<file path="src/rtl/shift_sequencer_pkg.sv">
// shift_sequencer_pkg
//   Shared definitions for the iterative barrel-shift sequencer:
//   - REGISTER_LEN : datapath width of the shifted operand
//   - COUNT_W      : width of the shift-step counter (holds up to 33)
//   - shift_type_e : LSL/LSR/ASR/ROR encodings, shared with decode logic
//   - effective_count() : number of 1-bit steps needed for a request
package shift_sequencer_pkg;

  localparam int REGISTER_LEN = 32;
  localparam int COUNT_W      = 6;
  localparam int AMOUNT_W     = 8;

  // Largest useful step count for LSL/LSR/ASR: 33 steps leaves LSL/LSR at
  // zero with a zero carry, and ASR saturated to sign fill.
  localparam logic [COUNT_W-1:0] MAX_LINEAR_COUNT = COUNT_W'(33);

  typedef enum logic [1:0] {
    SHIFT_LSL = 2'b00,
    SHIFT_LSR = 2'b01,
    SHIFT_ASR = 2'b10,
    SHIFT_ROR = 2'b11
  } shift_type_e;

  // Rotates only care about the amount modulo the register width; linear
  // shifts saturate once every bit (and the carry) has been pushed out.
  function automatic logic [COUNT_W-1:0] effective_count(
    input logic [AMOUNT_W-1:0] amount,
    input logic [1:0]          kind
  );
    logic [COUNT_W-1:0] count;
    if (kind == SHIFT_ROR) begin
      count = {1'b0, amount[4:0]};
    end else if (amount > AMOUNT_W'(MAX_LINEAR_COUNT)) begin
      count = MAX_LINEAR_COUNT;
    end else begin
      count = amount[COUNT_W-1:0];
    end
    return count;
  endfunction

endpackage

</file>
<file path="src/rtl/shift_sequencer_shift_step.sv">
// shift_step
//   Combinational single-bit shifter used by the sequencer each SHIFT cycle.
//   Ports:
//     value_in   : current working value
//     shift_type : LSL / LSR / ASR / ROR
//     value_out  : value_in moved by exactly one bit position
//     carry_out  : the bit that left the word (ROR: old bit 0)
module shift_step
  import shift_sequencer_pkg::*;
(
  input  logic [REGISTER_LEN-1:0] value_in,
  input  logic [1:0]              shift_type,
  output logic [REGISTER_LEN-1:0] value_out,
  output logic                    carry_out
);

  logic [REGISTER_LEN-1:0] left_bits;
  logic [REGISTER_LEN-1:0] right_bits;
  logic                    top_fill;

  // What enters bit 31 on a right move: zero, the sign bit, or old bit 0.
  always_comb begin
    top_fill = 1'b0;
    case (shift_type)
      SHIFT_ASR: top_fill = value_in[REGISTER_LEN-1];
      SHIFT_ROR: top_fill = value_in[0];
      default:   top_fill = 1'b0;
    endcase
  end

  // Both neighbour views are built per bit so the final select is a plain
  // 2:1 mux per output bit.
  genvar gi;
  generate
    for (gi = 0; gi < REGISTER_LEN; gi++) begin : g_bit
      if (gi == 0) begin : g_lsb
        assign left_bits[gi] = 1'b0;
      end else begin : g_lsb_n
        assign left_bits[gi] = value_in[gi-1];
      end

      if (gi == REGISTER_LEN - 1) begin : g_msb
        assign right_bits[gi] = top_fill;
      end else begin : g_msb_n
        assign right_bits[gi] = value_in[gi+1];
      end
    end
  endgenerate

  always_comb begin
    value_out = right_bits;
    carry_out = value_in[0];
    if (shift_type == SHIFT_LSL) begin
      value_out = left_bits;
      carry_out = value_in[REGISTER_LEN-1];
    end
  end

endmodule

</file>
<file path="src/rtl/shift_sequencer.sv">
// shift_sequencer
//   Multi-cycle shifter: a request is accepted in IDLE, the operand is moved
//   one bit per cycle in SHIFT, and the result is presented with a one-cycle
//   done pulse. Upstream stages are frozen through stall while work remains.
//   Ports:
//     clk        : sole clock, all state on rising edge
//     rst        : synchronous active-high reset, highest priority
//     start      : request a shift (only honoured in IDLE)
//     flush      : abort the operation in progress / drop a request
//     rm         : operand to shift
//     rs_amount  : shift amount (Rs[7:0])
//     shift_type : LSL / LSR / ASR / ROR
//     carry_in   : current C flag
//     busy       : FSM is not in IDLE
//     stall      : combinational freeze request to upstream stages
//     done       : one-cycle pulse, result/carry_out valid
//     result     : shifted value, held until the next completion
//     carry_out  : shifter carry-out, held with result
module shift_sequencer
  import shift_sequencer_pkg::*;
(
  input  logic                    clk,
  input  logic                    rst,
  input  logic                    start,
  input  logic                    flush,
  input  logic [REGISTER_LEN-1:0] rm,
  input  logic [AMOUNT_W-1:0]     rs_amount,
  input  logic [1:0]              shift_type,
  input  logic                    carry_in,
  output logic                    busy,
  output logic                    stall,
  output logic                    done,
  output logic [REGISTER_LEN-1:0] result,
  output logic                    carry_out
);

  localparam logic [1:0] ST_IDLE  = 2'd0;
  localparam logic [1:0] ST_SHIFT = 2'd1;
  localparam logic [1:0] ST_DONE  = 2'd2;

  logic [1:0]              state_reg;
  logic [1:0]              state_next;
  logic [COUNT_W-1:0]      count_reg;
  logic [REGISTER_LEN-1:0] work_reg;
  logic [1:0]              type_reg;
  logic [REGISTER_LEN-1:0] result_reg;
  logic                    carry_out_reg;

  logic                    accept;
  logic [COUNT_W-1:0]      start_count;
  logic                    start_carry;
  logic [REGISTER_LEN-1:0] step_value;
  logic                    step_carry;
  logic                    last_step;

  // ------------------------------------------------------------------
  // Request decode
  // ------------------------------------------------------------------
  assign accept      = (state_reg == ST_IDLE) && start && !flush;
  assign start_count = effective_count(rs_amount, shift_type);
  assign last_step   = (count_reg == COUNT_W'(1));

  // A zero-step request finishes straight from IDLE. For a rotate by a
  // non-zero multiple of 32 the carry is the operand's top bit; for every
  // other zero-step case (amount of 0) the C flag passes through.
  always_comb begin
    start_carry = carry_in;
    if (shift_type == SHIFT_ROR && rs_amount != '0 && rs_amount[4:0] == 5'd0) begin
      start_carry = rm[REGISTER_LEN-1];
    end
  end

  shift_step u_shift_step (
    .value_in   (work_reg),
    .shift_type (type_reg),
    .value_out  (step_value),
    .carry_out  (step_carry)
  );

  // ------------------------------------------------------------------
  // FSM: state register
  // ------------------------------------------------------------------
  always_ff @(posedge clk) begin
    if (rst) begin
      state_reg <= ST_IDLE;
    end else begin
      state_reg <= state_next;
    end
  end

  // ------------------------------------------------------------------
  // FSM: next-state logic
  // ------------------------------------------------------------------
  always_comb begin
    state_next = state_reg;
    case (state_reg)
      ST_IDLE: begin
        if (accept) begin
          state_next = (start_count == '0) ? ST_DONE : ST_SHIFT;
        end
      end
      ST_SHIFT: begin
        if (flush) begin
          state_next = ST_IDLE;
        end else if (last_step) begin
          state_next = ST_DONE;
        end
      end
      ST_DONE: state_next = ST_IDLE;
      default: state_next = ST_IDLE;
    endcase
  end

  // ------------------------------------------------------------------
  // FSM: outputs
  // ------------------------------------------------------------------
  always_comb begin
    busy  = (state_reg != ST_IDLE);
    done  = (state_reg == ST_DONE);
    stall = accept || (state_reg == ST_SHIFT);
  end

  // ------------------------------------------------------------------
  // Datapath: working value, counter and held result
  // ------------------------------------------------------------------
  // The result registers are written on the same edge that enters DONE, so
  // they are valid together with the done pulse. A flushed operation never
  // reaches that edge and the previous result stays visible.
  always_ff @(posedge clk) begin
    if (rst) begin
      count_reg     <= '0;
      work_reg      <= '0;
      type_reg      <= SHIFT_LSL;
      result_reg    <= '0;
      carry_out_reg <= 1'b0;
    end else begin
      case (state_reg)
        ST_IDLE: begin
          if (accept) begin
            work_reg  <= rm;
            type_reg  <= shift_type;
            count_reg <= start_count;
            if (start_count == '0) begin
              result_reg    <= rm;
              carry_out_reg <= start_carry;
            end
          end
        end
        ST_SHIFT: begin
          if (flush) begin
            count_reg <= '0;
          end else begin
            work_reg  <= step_value;
            count_reg <= count_reg - COUNT_W'(1);
            if (last_step) begin
              result_reg    <= step_value;
              carry_out_reg <= step_carry;
            end
          end
        end
        default: begin
          count_reg <= '0;
        end
      endcase
    end
  end

  assign result    = result_reg;
  assign carry_out = carry_out_reg;

endmodule

</file>
<file path="config.mk">
export PLATFORM = asap7
export DESIGN_NAME = shift_sequencer
export DESIGN_NICKNAME = d
export VERILOG_FILES = /design/src/rtl/shift_sequencer_pkg.sv /design/src/rtl/shift_sequencer_shift_step.sv /design/src/rtl/shift_sequencer.sv
export SDC_FILE = /design/constraint.sdc
export NUM_CORES = 1
export LEC_CHECK = 0
export BUFFER_PORTS_ARGS = -buffer_cell BUFx2_ASAP7_75t_R
export CORE_UTILIZATION = 57
export CORNER = TC
export CTS_CLUSTER_DIAMETER = 20
export DETAILED_ROUTE_END_ITERATION = 12
export HOLD_SLACK_MARGIN = 3.0
export PLACE_DENSITY_LB_ADDON = 0.08
export SLEW_MARGIN = 15
export SYNTH_ARGS = -nofsm -noshare
export SYNTH_HDL_FRONTEND = slang
export SYNTH_SLANG_ARGS = --single-unit
</file>
<file path="constraint.sdc">
# times in ps, capacitances in fF
create_clock -name clk -period 290 [get_ports clk]
set_input_delay 58 -clock clk [delete_from_list [all_inputs] [get_ports clk]]
set_output_delay 58 -clock clk [all_outputs]
set_load 1 [all_outputs]
</file>
# Yosys cells after proc, flatten, opt, wreduce, memory -nomap -nowiden
# Index checks and enable logic that the tools add are counted.
classes:
  n_eq_ne: 11
  muxes: 27
  reduce_logical: 17
  add_sub_neg: 1
  magnitude_cmp: 1
ops:
  columns: ["op", "n"]
  rows:
  - ["32-bit 2-to-1 mux", 7]
  - ["32-bit one-hot mux with 2 select lines", 2]
  - ["6-bit 2-to-1 mux", 4]
  - ["6-bit one-hot mux with 2 select lines", 1]
  - ["2-bit == test (second input constant)", 4]
  - ["8-bit by 6-bit greater-than comparator with 1-bit output (second input constant)", 1]
  - ["2-bit 2-to-1 mux", 4]
  - ["8-bit nonzero test", 1]
  - ["6-bit by 1-bit == test with 1-bit output (second input constant)", 1]
  - ["6-bit zero test", 1]
  - ["1-bit 2-to-1 mux", 6]
  - ["2-bit inequality test (second input constant)", 3]
  - ["6-bit by 1-bit subtractor with 6-bit output (second input constant)", 1]
  - ["5-bit zero test", 1]
  - ["5-bit AND reduction", 1]
  - ["1-bit logical AND", 4]
  - ["2-bit zero test", 2]
  - ["1-bit one-hot mux with 2 select lines", 2]
  - ["2-bit one-hot mux with 2 select lines", 1]
  - ["2-bit AND reduction", 2]
  - ["2-bit nonzero test", 2]
  - ["3-bit inequality test (second input constant)", 1]
  - ["3-bit AND reduction", 1]
  - ["2-bit by 1-bit == test with 1-bit output (second input constant)", 1]
  - ["other kinds (3)", 3]
totals:
  out_inout_bits: 36
  inputBits: 47
  regBits: 75

# Longest topological paths before layout
# Gate-level depths: netlist (run 1).
logic_depth:
  word_depth: 7
  mapped_depth: 8

# By module
# Synthesis (run 1) repeated with hierarchy kept, for this count alone.
hier_totals:
  cells_unflattened: 527
  hier_area_um2: 62.869
by_module_without_submodules:
  columns: ["mod", "cells_each", "area_per_inst_um2", "n_inst"]
  rows:
  - ["shift_sequencer", 450, 55.550, 1]
  - ["shift_step", 77, 7.319, 1]

# Worst setup path after synthesis (run 1)
# No wires, ideal clock.
synth_timing:
  path_type: "register to register"
  start: "register state_reg[1]"
  end: "register work_reg[0]"
  path_slack_ps: 14.6
  path_stages_with_launch: 9
  synth_period_minus_slack_ps: 275.4
  path_buffers: 2
  setup_ps: 20.1
  required_ps: 269.9
  arrival_ps: 255.3
  path_cell_list: "DFFHQNx1 AND2x4 INVx4 OR3x2 OA21x2 BUFx12f BUFx12f NAND2x1 OA211x2"
synth_via:
  elab_chain_len: 5
synth_rtl:
  columns: ["item", "line_no", "source"]
  rows:
  - ["from (decl)", "shift_sequencer.sv:41", "logic [1:0] state_reg;"]
  - ["from (signal assigned)", "shift_sequencer.sv:87", "state_reg <= state_next;"]
  - ["2-bit zero test", "shift_sequencer.sv:59, shift_sequencer.sv:137", null]
  - ["1-bit logical AND (2 in series)", "shift_sequencer.sv:59", "assign accept = (state_reg == ST_IDLE) && start && !flush;"]
  - ["2-bit inequality test (no line)", null, null]
  - ["3-bit AND reduction (no line)", null, null]
  - ["to (signal assigned)", "shift_sequencer.sv:140", "work_reg <= rm;"]
  - ["to (signal assigned)", "shift_sequencer.sv:153", "work_reg <= step_value;"]
  - ["to (decl)", "shift_sequencer.sv:44", "logic [REGISTER_LEN-1:0] work_reg;"]
# Several ways; a longest one is shown, not always the timed one.
# A chain may end at the register's enable or synchronous reset.

# Worst setup path in the final report (run 1)
layout_timing:
  start: "register state_reg[0]"
  end: "output port stall"
layout_via:
  elab_chain_len: 4
layout_rtl:
  columns: ["item", "line_no", "source"]
  rows:
  - ["2-bit zero test", "shift_sequencer.sv:59", null]
  - ["1-bit logical AND (2 in series)", "shift_sequencer.sv:59", null]
  - ["1-bit logical OR *", "shift_sequencer.sv:120", "stall = accept || (state_reg == ST_SHIFT);"]
  - ["to (decl)", "shift_sequencer.sv:31", "output logic stall,"]
# Mark *: on every way between the ends. The rest lies on a longest branch, timed or not.

==> results of run 1 <==
[placed cells by master, fill, tap and decap left out, types with 2 or more instances in the layout]
cell type / instances
AND2x2: 3
BUFx6f: 10
AND4x1: 2
AOI21x1: 6
OR3x1: 3
NAND2x1: 69
INVx1: 76
XOR2x2: 2
AO21x1: 70
OA21x2: 4
AND3x1: 7
NAND2x2: 2
BUFx4f: 4
BUFx2: 90
NOR2x1: 4
OA33x2: 5
OA211x2: 98
BUFx10: 2
OR2x2: 3
XNOR2x2: 2
BUFx3: 20
DFFHQNx1: 75
[power groups by stage]
stage | Combinational [W] | Clock [W] | Sequential [W]
CTS | 0.000205 | 0.000186 | 0.000357
floorplan | 0.000176 | 0 | 0.000370
finish | 0.000206 | 0.000185 | 0.000357
detailed placement | 0.000201 | 0 | 0.000370
global placement | 0.000200 | 0 | 0.000370
global route | 0.000216 | 0.000196 | 0.000358
[how the worst min path moves through the flow]
stage	startpoint	cells past startpoint	endpoint
2_1_floorplan	carry_out$_SDFFE_PP0P_	2	carry_out$_SDFFE_PP0P_
3_3_place_gp	carry_out$_SDFFE_PP0P_	2	carry_out$_SDFFE_PP0P_
3_5_place_dp	carry_out$_SDFFE_PP0P_	2	carry_out$_SDFFE_PP0P_
4_1_cts	rst	2	state_reg[0]$_SDFFE_PP0P_
5_1_grt	rst	2	state_reg[0]$_SDFFE_PP0P_
6_report	rst	2	state_reg[0]$_SDFFE_PP0P_
[final cells by class]
class	instances	area (um^2)	area share, %
multi-input cells	292	29.98	43.84
well taps	74	2.158	3.156
clock buffers	15	1.487	2.175
inverters	78	3.470	5.075
repair buffers	112	9.419	13.77
flip-flops and latches	75	21.87	31.98
[metal layers]
layer	routed length, um	track usage (%)
M6	0	0
M5	45	3.704
M3	602	20.05
M2	466	23.90
M7	0	0
M4	125	2.673
[synthesized netlist by cell type, drive strengths merged]
cell type | n | share of area [%]
AO211 | 1 | 0.39
XNOR2 | 2 | 0.54
AO221 | 1 | 0.24
AND4 | 2 | 0.34
OR4 | 1 | 0.17
AO32 | 1 | 0.20
INV | 78 | 5.8
BUF | 40 | 7.3
AO33 | 1 | 0.24
AO21 | 70 | 10
OR3 | 4 | 0.61
OA21 | 4 | 0.69
AND3 | 7 | 1.0
OA33 | 5 | 1.2
OR5 | 1 | 0.20
XOR2 | 2 | 0.54
AOI21 | 6 | 1.2
OAI21 | 1 | 0.20
AND2 | 4 | 0.69
OR2 | 3 | 0.44
NOR2 | 4 | 0.59
DFFHQN | 75 | 37
AO22 | 1 | 0.22
AND5 | 1 | 0.20
AOI211 | 1 | 0.29
NAND2 | 71 | 11
OA211 | 98 | 19
[cells by family after synthesis]
family | count (synthesis) | share of synthesized area, %
compound gates | 190 | 34.34
xor+xnor | 4 | 1.077
buf+inv | 118 | 13.09
flops | 75 | 36.71
simple gates | 98 | 14.78
[worst reg2reg max path: stages (launching register included)]
cell,delay (ps)
DFFHQNx1,63
BUFx3,28
BUFx6f,19
AND2x2,32
AO32x2,54
NAND2x2,24
BUFx4f,29
OA211x2,30
[metrics by stage]
step	total power, W	instance area [um^2]	instances
5_1_grt	0.0007707	68.38	646
4_1_cts	0.0007479	68.10	646
2_1_floorplan	0.0005451	59.57	485
3_3_place_gp	0.0005696	65.99	625
3_5_place_dp	0.0005710	65.99	625
6_report	0.0007477	68.38	646
[timing repair]
action	in CTS	in global routing
setup endpoints to repair	1	33
setup buffers	7	0
resized for setup	3	7
pin swaps	3	0
hold endpoints to repair	0	0
==> results.yml, run 1 <==
global_routing:
  grt_pass1_vias: 4314
  grtUsageTotal_pct: 10.29
  gr-total-overflow: 0
  grt_start_max_net_pins: 69
  grt_pass1_wl_mm: 2.013
critical_path:
  cp_top_family: "simple AND/OR/NAND/NOR gates"
  path_class: "flop to primary output"
  cp.depth: 5
  critPathCaptureType: "primary output"
  cp-startpoint: "state_reg[0]$_SDFFE_PP0P_"
  cp.required_ps: 232
  crit_fanout: 2
  crit_arrival_ps: 233
  r2r_end: "result[15]$_SDFFE_PP0P_"
  cp_cell_sequence: "AND2x4 -> INVx4 -> OR3x2 -> NAND2x1 -> BUFx3"
  reg2reg_slack_ps: 0.03
  cp-start-kind: "flop"
  r2r_cells: 7
  rr_startpoint: "state_reg[1]$_SDFFE_PP0P_"
  path_buf_inv: 2
  crit_end: "stall"
  critPathMaxStageDelay_ps: 68
  critical-path-slowest-cell: "DFFHQNx1"
sta:
  hold_ws_ps: 17.56
  tns_ps: -0.8941
  max_freq_mhz: 3438
  postLayoutSetupSlackWorst_ps: -0.8941
  rsz0062_at_grt: "true"
  worst_pin_slew_ps: 88.23
  worst_clock_skew_ps: 5.702
  setup_violations: 1
  layout_min_cycle_time_ps: 290.9
  hold_viol_final: 0
  period_share_pct: 100.3
  slew_viol_final: 0
  maxSlewHeadroom_pct: 72.43
logic_synthesis:
  syn_area_per_cell_um2: 0.1228
  syn_nets: 532
  ys_types: 35
  yosys_warnings: 1
  syn-instance-count: 485
  syn-cell-area_um2: 59.57
  ys_seq_elements: 75
  ys_seq_area_share_pct: 36.71
pwr:
  cellPowerDensity_nw_per_um2: 10930
  p_leak_nw: 65.88
  ir_worst_vdd_mv: 4.191
  p_sw_share_pct: 30.45
  clkPwrFrac_pct: 24.7
  seq_power_share_pct: 47.7
  p_int_w: 0.0005200
  p_sw_w: 0.0002277
  p_comb_share_pct: 27.6
clocking:
  clk_latency_ps: 65
  clkTransAtPathRegs_ps: 35
  clock_path_buffers: 2
  cts_tree: "done"
  cts_buffers: 9
  cts_root_buffer: "BUFx2"
  cts_num_sinks: 75
  hold_buffers: 0
  cts_max_level: 3
die:
  die_y_um: 12.22
  die_w_um: 12.22
  start_util_pct: 58.74
  io_pins: 83
  core_area_um2: 101.4
  die_area_um2: 149.4
  fp-row-count: 37
placed_design:
  hpwl_um: 830.2
  dpl_worst_slack_ps: -12.96
  io_buffers: 82
  routabilityCongestion: 0.5436
detailed_routing:
  drt-initial-drc-count: 194
  drc: 0
  via_per_inst: 7.186
  wl_per_cell_um: 1.920
  dr_total_vias: 4642
  totalWireLength_mm: 1.240
  postRouteAntennaNets: 0
  first_pass_iters: 4
outcome:
  violations: "negative setup slack"
  status: "complete, but fails checks"
worst_hold_path:
  min-delay-path-class: "input pin to flop"
finish:
  fin_nets: 615
  num-fill-cells: 592
  drive_gt1_share_pct: 44.23
  antenna_cells: 0
  fin_util_pct: 67.42
  area_growth_pct: 14.78
job:
  maxCapViolCount: 0
Note: power is estimated with default switching activity, not from simulation.
==> run 2: changes to the inputs <==
--- a/config.mk
+++ b/config.mk
@@ -6,7 +6,7 @@
 export NUM_CORES = 1
 export LEC_CHECK = 0
 export BUFFER_PORTS_ARGS = -buffer_cell BUFx2_ASAP7_75t_R
-export CORE_UTILIZATION = 57
+export CORE_UTILIZATION = 45
 export CORNER = TC
 export CTS_CLUSTER_DIAMETER = 20
 export DETAILED_ROUTE_END_ITERATION = 12
==> results.yml, run 2 (same netlist as run 1, synthesis figures left out) <==
outcome:
  status: "finished clean"
placed_design:
  dpl_cell_area_um2: 66.88
  io_buffers: 82
  routabilityCongestion: 0.5284
  hpwl_um: 863.9
critical_path:
  critPathCaptureType: "primary output"
  reg2reg_slack_ps: 5
  path_class: "flop to primary output"
  crit_fanout: 5
  r2r_cells: 6
  crit_arrival_ps: 231
  rr_startpoint: "count_reg[2]$_SDFFE_PP0P_"
  cp-start-kind: "flop"
  r2r_end: "result[10]$_SDFFE_PP0P_"
  cp.required_ps: 232
clocking:
  cts_tree: "done"
  cts_buffers: 9
  cts_root_buffer: "BUFx4"
  clkTransAtPathRegs_ps: 24
  cts_max_level: 3
  hold_buffers: 0
  clk_latency_ps: 64
  clock_path_buffers: 2
  cts_num_sinks: 75
detailed_routing:
  postRouteAntennaNets: 0
  drc: 0
  drt-initial-drc-count: 132
  first_pass_iters: 4
  wl_per_cell_um: 1.894
  totalWireLength_mm: 1.250
  via_per_inst: 7.062
  dr_total_vias: 4661
sta:
  rsz0062_at_grt: "true"
  slew_viol_final: 0
  period_share_pct: 99.57
  max_freq_mhz: 3463
  setup_violations: 0
  layout_min_cycle_time_ps: 288.8
  worst_pin_slew_ps: 83.74
  worst_clock_skew_ps: 4.270
  maxSlewHeadroom_pct: 73.83
  hold_viol_final: 0
die:
  core_area_um2: 129.8
  io_pins: 83
  die_w_um: 13.51
  start_util_pct: 45.89
  fp-row-count: 42
  die_y_um: 13.51
  die_area_um2: 182.4
worst_hold_path:
  min-delay-path-class: "input pin to flop"
  min_from: "rst"
  hold_depth: 2
  hold_path_end: "state_reg[0]$_SDFFE_PP0P_"
finish:
  area_growth_pct: 16.08
  final_cell_mix: "98 x OA211x2, 85 x BUFx2, 76 x INVx1, 75 x DFFHQNx1, 70 x AO21x1"
  fin_area_um2: 69.15
  fin_util_pct: 53.27
  drive_gt1_share_pct: 44.44
  final_common_cell: "OA211x2"
  antenna_cells: 0
  fin_nets: 618
pwr:
  ir_worst_vdd_mv: 5.024
  cellPowerDensity_nw_per_um2: 11380
  p_leak_nw: 66.11
global_routing:
  grt_start_max_net_pins: 39
  grt_pass1_vias: 4373
  grt_pass1_wl_mm: 1.998
  gr-total-overflow: 0
  grtUsageTotal_pct: 8.559
job:
  maxCapViolCount: 0
-- run 2: timing repair --
| item | CTS | global route |
|---|---|---|
| pin swaps | 4 | 2 |
| gates resized for setup | 2 | 1 |
| setup buffers | 5 | 0 |
| endpoints found under the setup margin | 1 | 12 |
-- run 2: power by group --
part / switching (W) / internal [W]
registers: 0.0000211 / 0.000336
logic: 0.000104 / 0.000105
clock network: 0.000105 / 0.000116
total: 0.000229 / 0.000557
-- run 2: area by class of cell --
cell class,instances,area [um^2]
Multi-Input combinational cell,292,29.96
Tap cell,84,2.449
Inverter,78,3.470
Sequential cell,75,21.87
Clock buffer,16,1.881
Timing Repair Buffer,115,9.521
Fill cell,730,60.67
-- run 2: worst max-delay path, stage by stage, from the launching register on --
cell	delay (ps)
DFFHQNx1	60
AND2x4	27
INVx4	8
OR3x2	36
NAND2x1	15
BUFx3	20
-- run 2: how the worst max path moves through the flow --
stage                              startpoint                       end  slack [ps]
CTS                 state_reg[1]$_SDFFE_PP0P_                     stall          -1
finish              state_reg[1]$_SDFFE_PP0P_                     stall           1
global route        state_reg[1]$_SDFFE_PP0P_                     stall          -7
detailed placement               rs_amount[1]    carry_out$_SDFFE_PP0P_         -18
global placement                 rs_amount[1]   result[11]$_SDFFE_PP0P_         -15
floorplan           state_reg[1]$_SDFFE_PP0P_  work_reg[0]$_SDFFE_PP0P_          15
-- run 2: layer usage --
metal | track usage [%] | vias to the layer above | wire length, um
M1 | - | 1848 | -
M2 | 20.23 | 2482 | 520
M3 | 15.87 | 274 | 569
M4 | 2.473 | 57 | 109
M5 | 3.486 | 0 | 50
M6 | 0 | 0 | 0
M7 | 0 | - | 0
-- run 2: metrics by stage --
step / hold slack [ps] / worst slack, ps / total power [W] / cells / TNS, ps
after global placement: 74.73 / -14.56 / 0.0005736 / 641 / -391.4
final: 19.52 / 1.239 / 0.0007867 / 660 / 0
after detailed placement: 76.01 / -17.53 / 0.0005742 / 641 / -470.0
after floorplan: 69.30 / 14.60 / 0.0005451 / 485 / 0
after global routing: 19.07 / -7.044 / 0.0008108 / 660 / -7.044
after CTS: 19.49 / -1.441 / 0.0007890 / 661 / -1.441
